<file path="src/rtl/exe_stage_mdu_if.sv">
// exe_stage_mdu_if: the bundle of signals between the ID/EXE registers,
// the forwarding sources (MEM, WB) and the execute stage.
//   slave  : the execute stage. It takes the EXE instruction, the forwarding
//            sources and flush. It drives ealu, z, stall and the EXE->MEM
//            registers.
//   master : upstream, the side that drives the EXE instruction.
interface exe_stage_mdu_if #(
  parameter int WIDTH = 32,
  parameter int RADDR = 5
);
  logic [WIDTH-1:0] ea, eb, eimm;
  logic [2:0]       ealuc;
  logic             ealuimm, eshift;
  logic [1:0]       emd;
  logic [RADDR-1:0] exe_rs, exe_rt, exe_d;
  logic             exe_wreg, exe_m2reg, exe_wmem;
  logic             flush;
  logic             mem_wregIn, wb_wregIn;
  logic [RADDR-1:0] mem_dIn, wb_dIn;
  logic [WIDTH-1:0] mem_aluIn, wdi;
  logic [WIDTH-1:0] ealu;
  logic             z, stall;
  logic             mem_wreg, mem_m2reg, mem_wmem;
  logic [RADDR-1:0] mem_d;
  logic [WIDTH-1:0] S, MEM_Alu;

  modport slave (
    input  ea, eb, eimm, ealuc, ealuimm, eshift, emd, exe_rs, exe_rt, exe_d,
           exe_wreg, exe_m2reg, exe_wmem, flush, mem_wregIn, wb_wregIn,
           mem_dIn, wb_dIn, mem_aluIn, wdi,
    output ealu, z, stall, mem_wreg, mem_m2reg, mem_wmem, mem_d, S, MEM_Alu
  );

  modport master (
    output ea, eb, eimm, ealuc, ealuimm, eshift, emd, exe_rs, exe_rt, exe_d,
           exe_wreg, exe_m2reg, exe_wmem, flush, mem_wregIn, wb_wregIn,
           mem_dIn, wb_dIn, mem_aluIn, wdi,
    input  ealu, z, stall, mem_wreg, mem_m2reg, mem_wmem, mem_d, S, MEM_Alu
  );
endinterface

</file>
<file path="src/rtl/exe_stage_mdu.sv">
// exe_stage_mdu: execute stage with operand forwarding, an ALU, a background
// shift-add unsigned multiplier that writes HI/LO, and the EXE->MEM registers.
//   clk  : rising-edge clock
//   clrn : asynchronous reset, active high
//   bus  : exe_stage_mdu_if.slave. It carries the EXE instruction, the MEM/WB
//          forwarding sources and flush. It returns ealu, z, stall and the
//          registered MEM-side outputs.
module exe_stage_mdu #(
  parameter int WIDTH = 32,
  parameter int RADDR = 5
) (
  input  logic           clk,
  input  logic           clrn,
  exe_stage_mdu_if.slave bus
);
  localparam int SH = $clog2(WIDTH);
  localparam int CW = SH + 1;

  logic [WIDTH-1:0]   fa, fb, a_op, b_op, alu, shamt;
  logic [SH-1:0]      sh_amt;
  logic [WIDTH-1:0]   hi, lo, mplier;
  logic [2*WIDTH-1:0] mcand, acc, acc_next;
  logic [CW-1:0]      cnt;
  logic               busy, accept, bubble;
  logic               a_mem, a_wb, b_mem, b_wb;

  // MEM is the younger producer, so it wins over WB. r0 is never forwarded.
  assign a_mem = bus.mem_wregIn && (bus.mem_dIn == bus.exe_rs) && (bus.exe_rs != '0);
  assign a_wb  = bus.wb_wregIn  && (bus.wb_dIn  == bus.exe_rs) && (bus.exe_rs != '0);
  assign b_mem = bus.mem_wregIn && (bus.mem_dIn == bus.exe_rt) && (bus.exe_rt != '0);
  assign b_wb  = bus.wb_wregIn  && (bus.wb_dIn  == bus.exe_rt) && (bus.exe_rt != '0);

  always_comb begin
    fa = bus.ea;
    if (a_mem)     fa = bus.mem_aluIn;
    else if (a_wb) fa = bus.wdi;
    fb = bus.eb;
    if (b_mem)     fb = bus.mem_aluIn;
    else if (b_wb) fb = bus.wdi;
  end

  // shamt is the 5-bit field eimm[10:6], zero-extended.
  assign shamt  = (bus.eimm >> 6) & WIDTH'(31);
  assign a_op   = bus.eshift  ? shamt    : fa;
  assign b_op   = bus.ealuimm ? bus.eimm : fb;
  assign sh_amt = a_op[SH-1:0];

  always_comb begin
    alu = '0;
    case (bus.ealuc)
      3'b000: alu = a_op + b_op;
      3'b001: alu = a_op - b_op;
      3'b010: alu = a_op & b_op;
      3'b011: alu = a_op | b_op;
      3'b100: alu = a_op ^ b_op;
      3'b101: alu = b_op << sh_amt;
      3'b110: alu = b_op >> sh_amt;
      3'b111: alu = $unsigned($signed(b_op) >>> sh_amt);
      default: alu = '0;
    endcase
  end

  always_comb begin
    bus.ealu = alu;
    if (bus.emd == 2'b10)      bus.ealu = hi;
    else if (bus.emd == 2'b11) bus.ealu = lo;
  end

  assign bus.z     = (bus.ealu == '0);
  assign busy      = (cnt != '0);
  // Any HI/LO access, including a second multu, waits for the running
  // product. Flush wins because the squashed instruction has nothing to wait for.
  assign bus.stall = busy && (bus.emd != 2'b00) && !bus.flush;
  assign accept    = (bus.emd == 2'b01) && !busy && !bus.flush;
  assign bubble    = bus.flush || bus.stall;

  // mcand moves left one place per step, so it always carries mcand*2^step.
  assign acc_next = acc + (mplier[0] ? mcand : '0);

  always_ff @(posedge clk or posedge clrn) begin
    if (clrn) begin
      mcand  <= '0;
      mplier <= '0;
      acc    <= '0;
      cnt    <= '0;
      hi     <= '0;
      lo     <= '0;
    end else if (busy) begin
      acc    <= acc_next;
      mcand  <= mcand << 1;
      mplier <= mplier >> 1;
      cnt    <= cnt - CW'(1);
      if (cnt == CW'(1)) {hi, lo} <= acc_next;
    end else if (accept) begin
      mcand  <= {{WIDTH{1'b0}}, fa};
      mplier <= fb;
      acc    <= '0;
      cnt    <= CW'(WIDTH);
    end
  end

  always_ff @(posedge clk or posedge clrn) begin
    if (clrn) begin
      bus.mem_wreg  <= 1'b0;
      bus.mem_m2reg <= 1'b0;
      bus.mem_wmem  <= 1'b0;
      bus.mem_d     <= '0;
      bus.S         <= '0;
      bus.MEM_Alu   <= '0;
    end else if (bubble) begin
      bus.mem_wreg  <= 1'b0;
      bus.mem_m2reg <= 1'b0;
      bus.mem_wmem  <= 1'b0;
      bus.mem_d     <= '0;
      bus.S         <= '0;
      bus.MEM_Alu   <= '0;
    end else begin
      bus.mem_wreg  <= bus.exe_wreg;
      bus.mem_m2reg <= bus.exe_m2reg;
      bus.mem_wmem  <= bus.exe_wmem;
      bus.mem_d     <= bus.exe_d;
      bus.S         <= fb;
      bus.MEM_Alu   <= bus.ealu;
    end
  end
endmodule

</file>
<file path="src/flat_wrapper.sv">
// flat-port wrapper written by rule: the top's interface ports become plain ports
module exe_stage_mdu_flat 
#(
  parameter int WIDTH = 32,
  parameter int RADDR = 5
)
  (clk, clrn, bus_ea, bus_eb, bus_eimm, bus_ealuc, bus_ealuimm, bus_eshift, bus_emd, bus_exe_rs, bus_exe_rt, bus_exe_d, bus_exe_wreg, bus_exe_m2reg, bus_exe_wmem, bus_flush, bus_mem_wregIn, bus_wb_wregIn, bus_mem_dIn, bus_wb_dIn, bus_mem_aluIn, bus_wdi, bus_ealu, bus_z, bus_stall, bus_mem_wreg, bus_mem_m2reg, bus_mem_wmem, bus_mem_d, bus_S, bus_MEM_Alu);
  exe_stage_mdu_if #(.WIDTH(WIDTH), .RADDR(RADDR)) bus_i ();
  input  logic clk;
  input  logic clrn;
  input wire logic [$bits(bus_i.ea)-1:0] bus_ea;
  input wire logic [$bits(bus_i.eb)-1:0] bus_eb;
  input wire logic [$bits(bus_i.eimm)-1:0] bus_eimm;
  input wire logic [$bits(bus_i.ealuc)-1:0] bus_ealuc;
  input wire logic [$bits(bus_i.ealuimm)-1:0] bus_ealuimm;
  input wire logic [$bits(bus_i.eshift)-1:0] bus_eshift;
  input wire logic [$bits(bus_i.emd)-1:0] bus_emd;
  input wire logic [$bits(bus_i.exe_rs)-1:0] bus_exe_rs;
  input wire logic [$bits(bus_i.exe_rt)-1:0] bus_exe_rt;
  input wire logic [$bits(bus_i.exe_d)-1:0] bus_exe_d;
  input wire logic [$bits(bus_i.exe_wreg)-1:0] bus_exe_wreg;
  input wire logic [$bits(bus_i.exe_m2reg)-1:0] bus_exe_m2reg;
  input wire logic [$bits(bus_i.exe_wmem)-1:0] bus_exe_wmem;
  input wire logic [$bits(bus_i.flush)-1:0] bus_flush;
  input wire logic [$bits(bus_i.mem_wregIn)-1:0] bus_mem_wregIn;
  input wire logic [$bits(bus_i.wb_wregIn)-1:0] bus_wb_wregIn;
  input wire logic [$bits(bus_i.mem_dIn)-1:0] bus_mem_dIn;
  input wire logic [$bits(bus_i.wb_dIn)-1:0] bus_wb_dIn;
  input wire logic [$bits(bus_i.mem_aluIn)-1:0] bus_mem_aluIn;
  input wire logic [$bits(bus_i.wdi)-1:0] bus_wdi;
  output wire logic [$bits(bus_i.ealu)-1:0] bus_ealu;
  output wire logic [$bits(bus_i.z)-1:0] bus_z;
  output wire logic [$bits(bus_i.stall)-1:0] bus_stall;
  output wire logic [$bits(bus_i.mem_wreg)-1:0] bus_mem_wreg;
  output wire logic [$bits(bus_i.mem_m2reg)-1:0] bus_mem_m2reg;
  output wire logic [$bits(bus_i.mem_wmem)-1:0] bus_mem_wmem;
  output wire logic [$bits(bus_i.mem_d)-1:0] bus_mem_d;
  output wire logic [$bits(bus_i.S)-1:0] bus_S;
  output wire logic [$bits(bus_i.MEM_Alu)-1:0] bus_MEM_Alu;
  assign bus_i.ea = bus_ea;
  assign bus_i.eb = bus_eb;
  assign bus_i.eimm = bus_eimm;
  assign bus_i.ealuc = bus_ealuc;
  assign bus_i.ealuimm = bus_ealuimm;
  assign bus_i.eshift = bus_eshift;
  assign bus_i.emd = bus_emd;
  assign bus_i.exe_rs = bus_exe_rs;
  assign bus_i.exe_rt = bus_exe_rt;
  assign bus_i.exe_d = bus_exe_d;
  assign bus_i.exe_wreg = bus_exe_wreg;
  assign bus_i.exe_m2reg = bus_exe_m2reg;
  assign bus_i.exe_wmem = bus_exe_wmem;
  assign bus_i.flush = bus_flush;
  assign bus_i.mem_wregIn = bus_mem_wregIn;
  assign bus_i.wb_wregIn = bus_wb_wregIn;
  assign bus_i.mem_dIn = bus_mem_dIn;
  assign bus_i.wb_dIn = bus_wb_dIn;
  assign bus_i.mem_aluIn = bus_mem_aluIn;
  assign bus_i.wdi = bus_wdi;
  assign bus_ealu = bus_i.ealu;
  assign bus_z = bus_i.z;
  assign bus_stall = bus_i.stall;
  assign bus_mem_wreg = bus_i.mem_wreg;
  assign bus_mem_m2reg = bus_i.mem_m2reg;
  assign bus_mem_wmem = bus_i.mem_wmem;
  assign bus_mem_d = bus_i.mem_d;
  assign bus_S = bus_i.S;
  assign bus_MEM_Alu = bus_i.MEM_Alu;
  exe_stage_mdu #(.WIDTH(WIDTH), .RADDR(RADDR)) u_core (.clk(clk), .clrn(clrn), .bus(bus_i));
endmodule
</file>
<file path="config.mk">
export PLATFORM = ihp-sg13g2
export DESIGN_NAME = exe_stage_mdu_flat
export DESIGN_NICKNAME = d
export VERILOG_FILES = /design/src/rtl/exe_stage_mdu_if.sv /design/src/rtl/exe_stage_mdu.sv /design/src/flat_wrapper.sv
export SDC_FILE = /design/constraint.sdc
export NUM_CORES = 1
export LEC_CHECK = 0
export ABC_CLOCK_PERIOD_IN_PS = 9500
export BUFFER_PORTS_ARGS = -buffer_cell sg13g2_buf_2
export CORE_MARGIN = 22
export CORE_UTILIZATION = 35
export CTS_BUF_LIST = sg13g2_buf_4 sg13g2_buf_8
export CTS_CLUSTER_DIAMETER = 30
export DETAILED_ROUTE_END_ITERATION = 8
export PLACE_DENSITY = 0.52
export SYNTH_ARGS = -nofsm -noshare
export SYNTH_HDL_FRONTEND = slang
export SYNTH_SLANG_ARGS = --single-unit
</file>
<file path="constraint.sdc">
create_clock -name clk -period 9.5 [get_ports clk]
set_input_delay 0.95 -clock clk [delete_from_list [all_inputs] [get_ports clk]]
set_output_delay 0.95 -clock clk [all_outputs]
set_load 0.02 [all_outputs]
</file>
[Word-level counts from Yosys, hierarchy flattened]
Index checks and enable logic that the tools add are counted.
Word-level totals
  flip-flop bits (word level): 302
  input bits: 200
  logic and storage cells: 84
  output and inout port bits: 106
Operators by class
  muxes and demuxes: 24
  bitwise gates (word level): 3
  shift-type cells: 3
  equal/unequal tests: 15
  reduce and logical (&&, ||, !) cells: 23
  add/subtract/negate cells: 4
Operators by type and width (number)
  $mux W32: 12
  $mux W64: 5
  $pmux W32 S8: 1
  $add A64 B64 Y64: 1
  $add A32 B32 Y32: 1
  $and A32 B32 Y32: 1
  $logic_not A32 Y1: 1
  $or A32 B32 Y32: 1
  $shl A32 B5 Y32: 1
  $shr A32 B5 Y32: 1
  $sshr A32 B5 Y32: 1
  $sub A32 B32 Y32: 1
  $xor A32 B32 Y32: 1
  $eq A5 B5 Y1: 4
  $eq A3 B3 Y1 const B: 4
  $logic_and A1 B1 Y1: 12
  $mux W6: 2
  $reduce_bool A5 Y1: 2
  $eq A3 B2 Y1 const B: 2
  $eq A6 B1 Y1 const B: 1
  $reduce_bool A6 Y1: 1
  $sub A6 B1 Y6 const B: 1
  $mux W5: 1
  $eq A2 B2 Y1 const B: 2
  other kinds (8): 12

[Depth between registers and ports, before layout]
Gate-level depths: netlist of run 1.
  depth after elaboration: 11
  gate-level depth with buffers: 36
  depth with buffers taken out: 26

[Least setup slack after synthesis of run 1]
Ideal clock, no wire load.
  path type: in2out
  start point: input bus_wb_dIn[1]
  end point: output bus_z
  buffers on the path: 10
  stages on the path: 36
  arrival: 5.059 ns
  required time: 8.550 ns
  slack: 3.491 ns
  cells stage by stage: xor2_1 > buf_4 > nor4_2 > buf_8 > a21o_1 > buf_2 > a221oi_1 > buf_4 > nor4_2 > buf_8 > nand4_1 > buf_4 > nor4_2 > nand4_1 > or3_1 > buf_1 > or3_1 > buf_2 > nand2_1 > xor2_1 > nand2_1 > buf_4 > nand3_1 > nor3_1 > or4_1 > buf_8 > nor3_2 > nor3_2 > o21ai_1 > nor3_1 > a221oi_1 > o21ai_1 > a221oi_1 > xnor2_1 > o21ai_1 > nor4_2
Between the ends
  word-level cells in the longest chain between the ends: 11
  elaborated cells between the ends (all ways): 24
  those cells by class: add/sub: 2; eq/ne: 2; shift: 3; mux: 9; bitwise: 3; reduce/logical: 5
RTL lines
  start: declaration: RTL line flat_wrapper.sv:28  | input wire logic [$bits(bus_i.wb_dIn)-1:0] bus_wb_dIn;
  $eq A5 B5 Y1 (on tied branches): RTL line exe_stage_mdu.sv:29, exe_stage_mdu.sv:31
  $logic_and A1 B1 Y1 (on tied branches) (2 in series): RTL line exe_stage_mdu.sv:29, exe_stage_mdu.sv:31
  $mux W32 (on tied branches): RTL line exe_stage_mdu.sv:36, exe_stage_mdu.sv:39
  $mux W32 (on tied branches): RTL line exe_stage_mdu.sv:35, exe_stage_mdu.sv:38
  $mux W32 (on tied branches): RTL line exe_stage_mdu.sv:44, exe_stage_mdu.sv:45
  $sub A32 B32 Y32, or another cell as far along: RTL line exe_stage_mdu.sv:52  | 3'b001: alu = a_op - b_op;
  $pmux W32 S8 *: RTL line exe_stage_mdu.sv:50  | case (bus.ealuc)
  $mux W32 *: RTL line exe_stage_mdu.sv:66  | else if (bus.emd == 2'b11) bus.ealu = lo;
  $mux W32 *: RTL line exe_stage_mdu.sv:65  | if (bus.emd == 2'b10) bus.ealu = hi;
  net bus_ealu[31]: RTL line flat_wrapper.sv:31  | output wire logic [$bits(bus_i.ealu)-1:0] bus_ealu;
  $logic_not A32 Y1 *: RTL line exe_stage_mdu.sv:69  | assign bus.z = (bus.ealu == '0);
  end: declaration: RTL line flat_wrapper.sv:32  | output wire logic [$bits(bus_i.z)-1:0] bus_z;
The timed path passes the listed nets; every way through them passes the cells marked *.

[Worst setup path in the final report of run 1]
  start point: input bus_exe_rt[0]
  end point: output bus_z
Between the ends
  word-level cells in the longest chain between the ends: 11
  elaborated cells between the ends (all ways): 22
  those cells by class: add/sub: 2; eq/ne: 2; shift: 3; mux: 6; bitwise: 3; reduce/logical: 6
RTL lines
  start: declaration: RTL line flat_wrapper.sv:19  | input wire logic [$bits(bus_i.exe_rt)-1:0] bus_exe_rt;
  $eq A5 B5 Y1: RTL line exe_stage_mdu.sv:31  | assign b_wb = bus.wb_wregIn && (bus.wb_dIn == bus.exe_rt) && (bus.exe_rt != '0);
  $logic_and A1 B1 Y1 (2 in series): RTL line exe_stage_mdu.sv:31
  $mux W32: RTL line exe_stage_mdu.sv:39  | else if (b_wb) fb = bus.wdi;
  $mux W32 *: RTL line exe_stage_mdu.sv:38  | if (b_mem) fb = bus.mem_aluIn;
  $mux W32 *: RTL line exe_stage_mdu.sv:45  | assign b_op = bus.ealuimm ? bus.eimm : fb;
  $sub A32 B32 Y32, or another cell as far along: RTL line exe_stage_mdu.sv:52
  $pmux W32 S8 *: RTL line exe_stage_mdu.sv:50
  $mux W32 *: RTL line exe_stage_mdu.sv:66
  $mux W32 *: RTL line exe_stage_mdu.sv:65
  $logic_not A32 Y1 *: RTL line exe_stage_mdu.sv:69
Every way passes the cells marked *; elsewhere a longest branch is shown, timed or not.

==> results of run 1 <==
flip-flops by register name, summed over array words and instances (netlist names):
| name | cells |
|---|---|
| u_core.bus.mem_wmem | 1 |
| u_core.mplier | 32 |
| u_core.bus.mem_d | 5 |
| u_core.bus.S | 32 |
| u_core.lo | 32 |
| u_core.acc | 64 |
| u_core.hi | 32 |
| u_core.cnt | 6 |
| u_core.bus.mem_m2reg | 1 |
| u_core.bus.mem_wreg | 1 |
| u_core.bus.MEM_Alu | 32 |
| u_core.mcand | 64 |
cell type report:
class,instances,area (um^2),share of cell area (%)
multi-input cells,3115,32000,56.5
clock buffers,119,2810,4.95
flip-flops and latches,302,14800,26.1
inverters,131,713,1.26
clock inverters,59,374,0.659
repair buffers,747,5970,10.5
stage by stage:
stage / setup WS [ns] / hold WS (ns) / cells
3_5_place_dp: 2.30 / 0.269 / 4295
4_1_cts: 2.29 / 0.261 / 4473
3_3_place_gp: 2.37 / 0.269 / 4295
6_report: 2.09 / 0.264 / 4473
2_1_floorplan: 3.25 / 0.257 / 4077
5_1_grt: 1.69 / 0.260 / 4473
synthesized netlist by cell type, drive strengths merged:
cell type	number	area, um^2
xnor2	166	2410
nor2	338	2460
or3	15	191
and2	187	1700
o21ai	525	4760
a221oi	76	1100
and4	5	72.6
nand3	147	1330
mux2	178	3230
dfrbpq	302	14800
nor3	86	824
nand4	14	152
mux4	35	1330
nand2	473	3430
nand2b	56	508
nand3b	7	88.9
nor4	47	621
xor2	80	1160
inv	131	713
nor2b	97	880
buf	529	4130
a21oi	363	3300
a21o	66	838
and3	15	191
or4	6	87.1
a22oi	81	879
or2	52	472
where the power goes:
| group | internal (mW) | switching, mW | total [mW] |
|---|---|---|---|
| combinational | 0.964 | 1.56 | 2.53 |
| clock | 0.937 | 0.499 | 1.44 |
| sequential | 2.40 | 0.307 | 2.71 |
cells by family (layout without fill, tap and decap cells):
kind of cell	after synthesis	in the layout	synth area share (%)
multiplexers	213	213	8.83
XOR/XNOR	246	246	6.91
AND/OR/NAND/NOR	1545	1545	25.2
buffers and inverters	660	1056	9.38
AO/OA/AOI/OAI	1111	1111	21.1
flip-flops	302	302	28.6
tightest hold or removal path: cells and delay by family (launching register included):
kind,cells,cell delay (ns)
AOI/OAI and AO/OA,1,0.04
DFF,1,0.18
and+or+nand+nor,1,0.04
cell usage in the layout, fill, tap and decap left out, types with 3 or more instances in the layout:
cell type and count:
nand2b_1 56, nor2_2 3, a21o_1 66, or3_1 15, nor2b_1 97, nand3b_1 7
a22oi_1 81, inv_2 29, a221oi_1 76, nor4_2 10, nand3_1 147, xor2_1 80
xnor2_1 166, or2_1 52, nor2_1 335, mux2_1 178, and3_1 15, a21oi_1 361
mux4_1 35, dfrbpq_1 302, nor3_1 80, and2_1 187, nor4_1 37, or4_1 6
inv_1 161, nand2_1 473, o21ai_1 525, nand4_1 14, nor3_2 6, buf_2 305
buf_8 119, and4_1 5, buf_1 442
worst paths after layout:
kind	start	endpoint	slack, ns	cells after the start
hold reg to reg	u_core.mplier[25]	u_core.mplier[24]	0.26	2
setup / recovery	bus_exe_rt[0]	bus_z	2.09	31
setup reg to reg	u_core.mplier[0]	u_core.hi[31]	3.64	33
max in group asynchronous	clrn	u_core.bus.mem_d[3]	7.10	8
min in group asynchronous	clrn	u_core.bus.S[29]	0.90	2
hold / removal	u_core.mplier[25]	u_core.mplier[24]	0.26	2
routing by layer:
| metal | global-route usage (%) | part of all wire (%) |
|---|---|---|
| Metal5 | 0.0184 | 0.23 |
| Metal4 | 0.169 | 4.0 |
| Metal3 | 19.8 | 51 |
| Metal2 | 23.2 | 45 |
==> flow_metrics.py, run 1 <==
metrics = {
    "clock_tree": {
        "hold_buffers": 0,
        "root_buffer": "buf_8",
        "insertion_delay_ns": 0.40,
        "cts-buffers-inserted": 113,
        "h-tree-depth": 4,
        "cts_tree": "done",
        "cts.sinks": 302,
        "postCtsResizedCells": 0,
        "clkTransAtPathRegs_ns": 0.02,
        "clk_path_buf_depth": 3,
        "cts_setup_buffers": 0,
    },
    "floorplanning": {
        "taps": 0,
        "start_util_pct": 35.3,
        "die_h_um": 428,
        "row_count": 101,
        "coreArea_um2": 147000,
        "dieArea_um2": 183000,
        "dieWidth_um": 428,
        "io_pins": 306,
    },
    "logic_synthesis": {
        "ys_ff_latch": 302,
        "yosysUniqueCellTypes": 34,
        "synthesis.nets": 4277,
        "postSynthAreaPerCell_um2": 12.7,
        "synthCells": 4077,
        "ys_seq_area_share_pct": 28.6,
        "yosys_warnings": 1,
        "syn_area_um2": 51700,
    },
    "global_route": {
        "grt_pass1_wl_um": 225000,
        "overflow": 0,
        "grt_max_degree": 17,
        "grt_antenna_before_repair": 0,
        "grt_usage_pct": 10.7,
        "grt_pass1_vias": 29600,
    },
    "layout": {
        "drive_above_1_share_pct": 10.6,
        "area_growth_pct": 9.72,
        "final_area_um2": 56700,
        "fillers": 9696,
        "fin_nets": 4610,
        "fin_util_pct": 38.7,
        "diodes": 0,
    },
    "sta": {
        "timing.final.setup_violations": 0,
        "slew_headroom_pct": 74.4,
        "hold_violations": 0,
        "slew_viol_final": 0,
        "max_freq_mhz": 135,
        "final.setup_skew_ns": 0.0371,
        "rsz0062_at_grt": "no",
        "worst_pin_slew_ns": 0.643,
        "period_needed_ns": 7.41,
        "setup_tns_ns": 0,
        "min_period_over_period_pct": 78.0,
        "drv_fanout": 1,
    },
    "routing": {
        "wl_metal2_um": 69900,
        "first_pass_iters": 5,
        "metal3_length_um": 79000,
        "drt-total-wl_um": 156000,
        "via_per_inst": 6.62,
        "drc": 0,
        "drtAntennaViolNets": 0,
        "wl_per_cell_um": 34.8,
        "drt-initial-drc-count": 2193,
        "route.vias.total": 29600,
        "wl_metal4_um": 6240,
    },
    "run_status": {
        "status": "complete, but fails checks",
        "failed_checks": "fanout limit",
    },
    "setup_path": {
        "crit_fanout": 8,
        "crit_path_end_kind": "output pin",
        "path_buf_inv": 5,
        "cp_slowest_cell": "a221oi_1",
        "crit_type": "in2out",
        "worst-endpoint-required_ns": 8.55,
        "start_kind": "input pin",
        "critPathArrivalTime_ns": 6.46,
        "cp_top_family": "compound AO/OA/AOI/OAI gates",
        "cp_common_cell": "a221oi_1",
        "slowest_delay_ns": 0.44,
    },
    "power": {
        "power_density_nw_per_um2": 118,
        "ir_drop_mv": 5.82,
        "total_leakage_power_nw": 5840,
        "finalPower_mw": 6.68,
    },
    "min_path": {
        "hp-class": "reg2reg",
    },
    "placed_design": {
        "io_buffers": 305,
        "place.detailed.hpwl_um": 129000,
        "place_area_um2": 53500,
        "gp_congestion": 0.606,
    },
    "flow_run": {
        "maxCapViolCount": 0,
    },
}
No activity file was read; power rests on OpenSTA's default activity.
==> inputs of run 2 (changes only) <==
- ABC_CLOCK_PERIOD_IN_PS: 9500 -> 7300
- clock period: 9.5 -> 7.3 ns (I/O delays scaled with it)
==> run 2 against run 1 <==
  * The run still ends with fanout limit unresolved
  * Sequential cell count unchanged
  * Critical path depth down 1
  * Final cell count up 0.67%
  * First-iteration DRC count down 6.0%
  * Combinational power up 30%
  * Power up 33%
  * Count of clock-buffer cells in the layout up 20
  * Register-to-register slack worse by 1.9 ns
  * Core utilization up 0.38 points
  * Sequential power up 30%
  * Global-route usage about the same
  * Non-clock buffer count up 7
  * Critical path type unchanged
==> flow_metrics.py, run 2 (synthesis results as in run 1) <==
metrics = {
    "layout": {
        "final_cell_mix": "525 x o21ai_1, 473 x nand2_1, 441 x buf_1",
        "diodes": 0,
        "final_common_cell": "o21ai_1",
        "reg_top3": "u_core.acc: 64 flops, u_core.mcand: 64 flops",
        "area_growth_pct": 10.8,
        "final_area_um2": 57300,
        "drive_above_1_share_pct": 11.0,
        "fin_nets": 4624,
    },
    "power": {
        "total_leakage_power_nw": 5820,
        "power_density_nw_per_um2": 156,
        "ir_drop_mv": 3.36,
    },
    "floorplanning": {
        "dieWidth_um": 428,
        "taps": 0,
        "dieArea_um2": 183000,
        "die_h_um": 428,
        "io_pins": 306,
        "row_count": 101,
        "coreArea_um2": 147000,
        "start_util_pct": 35.3,
    },
    "routing": {
        "wl_per_cell_um": 34.6,
        "wl_metal4_um": 5340,
        "via_per_inst": 6.55,
        "drtAntennaViolNets": 0,
        "metal3_length_um": 79100,
        "drt-total-wl_um": 156000,
        "wl_metal2_um": 70800,
        "drt-initial-drc-count": 2061,
        "route.vias.total": 29500,
        "first_pass_iters": 5,
        "drc": 0,
    },
    "setup_path": {
        "crit_path_end_kind": "output pin",
        "rr_startpoint": "u_core.mplier[0]",
        "rr_worst_depth": 28,
        "crit_type": "in2out",
        "regToRegSetupSlack_ns": 1.77,
        "critPathArrivalTime_ns": 6.17,
        "cp_slowest_cell": "a221oi_1",
        "slowest_delay_ns": 0.46,
        "cp_common_cell": "a221oi_1",
        "r2r-end": "u_core.acc[63]",
        "crit_fanout": 8,
        "worst-endpoint-required_ns": 6.57,
        "start_kind": "input pin",
    },
    "placed_design": {
        "place.detailed.hpwl_um": 130000,
        "place_area_um2": 53600,
        "gp_congestion": 0.600,
        "io_buffers": 305,
    },
    "clock_tree": {
        "clk_path_buf_depth": 3,
        "cts.sinks": 302,
        "clkTransAtPathRegs_ns": 0.03,
        "insertion_delay_ns": 0.41,
        "root_buffer": "buf_8",
        "cts-buffers-inserted": 120,
        "cts_tree": "done",
        "h-tree-depth": 4,
        "hold_buffers": 0,
    },
    "global_route": {
        "grt_usage_pct": 10.8,
        "grt_pass1_wl_um": 226000,
        "grt_pass1_vias": 29700,
        "grt_antenna_before_repair": 0,
        "grt_max_degree": 17,
        "overflow": 0,
    },
    "sta": {
        "final.setup_skew_ns": 0.0398,
        "max_freq_mhz": 145,
        "slew_headroom_pct": 74.1,
        "period_needed_ns": 6.90,
        "rsz0062_at_grt": "no",
        "slew_viol_final": 0,
        "timing.final.setup_violations": 0,
        "drv_fanout": 1,
        "setup_tns_ns": 0,
        "min_period_over_period_pct": 94.5,
        "worst_pin_slew_ns": 0.649,
        "hold_violations": 0,
    },
    "min_path": {
        "hold_end": "u_core.mplier[16]",
        "hp-class": "reg2reg",
        "whs_path_depth": 2,
        "min_from": "u_core.mplier[17]",
    },
    "run_status": {
        "status": "complete, but fails checks",
        "failed_checks": "fanout limit",
    },
    "flow_run": {
        "maxCapViolCount": 0,
    },
}
[run 2: cell types whose count changed in the layout (fill, tap and decap cells not counted)]
cell | before | now
buf_1 | 442 | 441
buf_8 | 119 | 140
buf_4 | 0 | 1
inv_2 | 29 | 24
buf_2 | 305 | 311
inv_1 | 161 | 169
[run 2: critical path: cells and delay by family]
| kind | cells | cell delay, ns |
|---|---|---|
| xor gates and xnor gates | 1 | 0.14 |
| buffers and inverters | 4 | 0.68 |
| AOI/OAI and AO/OA | 11 | 2.16 |
| and+or+nand+nor | 14 | 2.45 |
[run 2: layout make-up]
class	count	area [um^2]
multi-input cells	3115	32000
fillers	9638	89300
inverters	131	713
flip-flops and latches	302	14800
repair buffers	754	6060
clock buffers	139	3280
clock inverters	62	381
[run 2: worst max path at each step]
stage / end / cells past startpoint / start / slack, ns
finish: bus_z / 30 / bus_exe_rt[0] / 0.40
global placement: bus_z / 31 / bus_exe_rt[0] / 0.54
detailed placement: bus_z / 31 / bus_exe_rt[0] / 0.47
global route: bus_z / 30 / bus_exe_rt[0] / 0.01
floorplan: u_core.acc[0] / 1 / clrn / 1.27
CTS: bus_z / 31 / bus_exe_rt[0] / 0.45
[run 2: metal layers]
metal,global-route usage [%],part of all wire (%)
Metal2,23.4,45
Metal3,19.8,51
Metal4,0.118,3.4
Metal5,0.0313,0.27
[run 2: per-stage QoR]
step	power (mW)	setup slack, ns	instances	utilization [%]	hold WS (ns)
floorplan	5.84	1.27	4077	-	0.257
global placement	6.79	0.543	4299	36.5	0.269
detailed placement	6.80	0.472	4299	36.5	0.272
CTS	8.91	0.453	4500	39.0	0.275
global route	9.43	0.0136	4503	39.1	0.273
finish	8.92	0.403	4503	39.1	0.263
[run 2: power breakdown]
part	internal, mW	total [mW]	switching, mW
sequential	3.13	3.53	0.400
combinational	1.26	3.29	2.03
clock	1.42	2.10	0.679
[run 2: what timing repair did]
| item | 4_1_cts | 5_1_grt |
|---|---|---|
| gates resized for setup | 0 | 0 |
| endpoints found under the setup margin | 0 | 1 |
| setup buffers | 0 | 3 |
==> inputs of run 3 (changes only) <==
- CORE_MARGIN: 22 -> 20
==> run 3 against run 2 <==
  * The run still ends with fanout limit unresolved
  * Core utilization increased by 0.41 points
  * Setup slack got worse by 0.0092 ns
  * Power decreased by 0.31%
  * First-iteration DRC count is 2.4% lower
  * Global-route usage rose by 0.18 points
  * Non-clock buffer count grew 7
  * Combinational power hardly changed
  * Sequential cell count unchanged
  * Die area shrank 1.9%
  * Worst hold slack better by 0.018 ns
  * Critical path depth up 1
  * Critical path type unchanged
  * Highest routed layer unchanged
==> flow_metrics.py, run 3 (synthesis results as in run 1) <==
metrics = {
    "sta": {
        "max_freq_mhz": 145,
        "slew_headroom_pct": 65.2,
        "timing.final.setup_violations": 0,
        "period_needed_ns": 6.91,
        "setup_tns_ns": 0,
        "slew_viol_final": 0,
        "final.setup_skew_ns": 0.0141,
        "hold_violations": 0,
        "worst_pin_slew_ns": 0.872,
        "min_period_over_period_pct": 94.6,
        "rsz0062_at_grt": "no",
        "hold_ws_ns": 0.281,
        "drv_fanout": 1,
        "worst_slack_ns": 0.394,
    },
    "clock_tree": {
        "clk_path_buf_depth": 3,
        "cts-buffers-inserted": 119,
        "cts.sinks": 302,
        "insertion_delay_ns": 0.38,
        "cts_tree": "done",
        "root_buffer": "buf_8",
        "clkTransAtPathRegs_ns": 0.02,
        "postCtsResizedCells": 0,
        "h-tree-depth": 4,
    },
    "global_route": {
        "grt_pass1_vias": 29700,
        "grt_antenna_before_repair": 0,
        "grt_pass1_wl_um": 225000,
        "overflow": 0,
        "grt_max_degree": 17,
        "grt_usage_pct": 10.9,
    },
    "routing": {
        "wl_metal2_um": 69600,
        "via_per_inst": 6.56,
        "drt-initial-drc-count": 2012,
        "drt-total-wl_um": 155000,
        "wl_per_cell_um": 34.3,
        "route.vias.total": 29600,
        "wl_metal4_um": 6270,
        "drtAntennaViolNets": 0,
        "drc": 0,
        "first_pass_iters": 5,
        "metal3_length_um": 78500,
    },
    "layout": {
        "fillers": 9569,
        "fin_nets": 4630,
        "reg_top3": "u_core.acc: 64 flops, u_core.mcand: 64 flops",
        "area_growth_pct": 10.9,
        "diodes": 0,
        "register_area_um2": 14800,
        "final_cell_mix": "525 x o21ai_1, 473 x nand2_1, 451 x buf_1",
        "multi_input_area_um2": 32000,
        "final_area_um2": 57300,
        "final_common_cell": "o21ai_1",
        "drive_above_1_share_pct": 11.2,
    },
    "power": {
        "swShare_pct": 35.0,
        "p_sw_mw": 3.12,
        "power_density_nw_per_um2": 155,
        "combPwrFrac_pct": 37.1,
        "cellInternalPower_mw": 5.77,
        "clkPwrFrac_pct": 23.2,
        "seq_power_share_pct": 39.7,
        "total_leakage_power_nw": 5720,
        "ir_drop_mv": 3.85,
    },
    "placed_design": {
        "place_area_um2": 53600,
        "gp_congestion": 0.592,
        "place.detailed.hpwl_um": 130000,
        "pre_cts_ws_ns": 0.309,
        "io_buffers": 305,
    },
    "setup_path": {
        "crit_start": "bus_exe_rt[3]",
        "crit_type": "in2out",
        "rr_startpoint": "u_core.mplier[0]",
        "critPathArrivalTime_ns": 6.18,
        "cp_common_cell": "a221oi_1",
        "crit_path_end_kind": "output pin",
        "slowest_delay_ns": 0.33,
        "cp_slowest_cell": "nor4_1",
        "worst-endpoint-required_ns": 6.57,
        "start_kind": "input pin",
        "crit_fanout": 8,
    },
    "run_status": {
        "status": "complete, but fails checks",
        "failed_checks": "fanout limit",
    },
    "floorplanning": {
        "dieWidth_um": 424,
        "die_h_um": 424,
        "coreArea_um2": 145000,
        "dieArea_um2": 180000,
        "taps": 0,
        "row_count": 100,
        "start_util_pct": 35.6,
        "io_pins": 306,
    },
    "flow_run": {
        "maxCapViolCount": 0,
    },
    "min_path": {
        "min_from": "u_core.mplier[6]",
        "hp-class": "reg2reg",
    },
}
==> run 3: changes by cell type in the layout (fill, tap and decap cells not counted), sizes merged <==
| cell | before | now |
|---|---|---|
| inv | 193 | 205 |
| buf | 893 | 896 |
==> run 3: timing repair <==
item / 4_1_cts / 5_1_grt
setup buffers: 0 / 10
setup endpoints to repair: 0 / 2
hold buffers: 0 / 0
==> run 3: metrics by stage <==
step / cells / util (%) / power (mW)
global route: 4518 / 39.5 / 9.39
floorplan: 4077 / - / 5.84
global placement: 4299 / 36.9 / 6.80
detailed placement: 4299 / 36.9 / 6.81
CTS: 4508 / 39.4 / 8.87
finish: 4518 / 39.5 / 8.89
==> run 3: worst paths after layout <==
path / to / slack, ns / cells past startpoint
setup / recovery: bus_z / 0.39 / 31
hold / removal: u_core.mplier[5] / 0.28 / 2
setup reg to reg: u_core.acc[62] / 1.78 / 28
hold reg to reg: u_core.mplier[5] / 0.28 / 2
max in group asynchronous: u_core.mcand[0] / 4.84 / 9
min in group asynchronous: u_core.lo[29] / 0.91 / 3
==> run 3: metal layers <==
layer / global-route usage, % / vias to the layer above / part of all wire [%]
Metal3: 20.1 / 857 / 51
Metal4: 0.176 / 34 / 4.0
Metal5: 0.125 / - / 0.47
Metal1: - / 14900 / -
Metal2: 23.6 / 13900 / 45
==> run 3: cell type report <==
class                      count  share of cell area [%]
multi-input combinational   3115                    55.9
sequential                   302                    25.8
timing repair buffer         761                    10.6
clock buffer                 135                    5.56
inverter                     131                    1.24
clock inverter                74                   0.827
==> run 3: power groups by stage <==
stage / Combinational [mW] / Clock (mW) / Sequential (mW)
final: 3.30 / 2.06 / 3.53
after global routing: 3.63 / 2.16 / 3.60
after CTS: 3.27 / 2.06 / 3.54
after detailed placement: 3.25 / 0 / 3.55
after global placement: 3.25 / 0 / 3.55
after floorplan: 2.53 / 0 / 3.31
==> run 3: critical path, delay by kind of cell <==
| kind | cells | cell delay [ns] |
|---|---|---|
| and+or+nand+nor | 12 | 2.07 |
| buffers and inverters | 5 | 0.77 |
| AOI/OAI and AO/OA | 11 | 2.24 |
| xor gates and xnor gates | 3 | 0.38 |
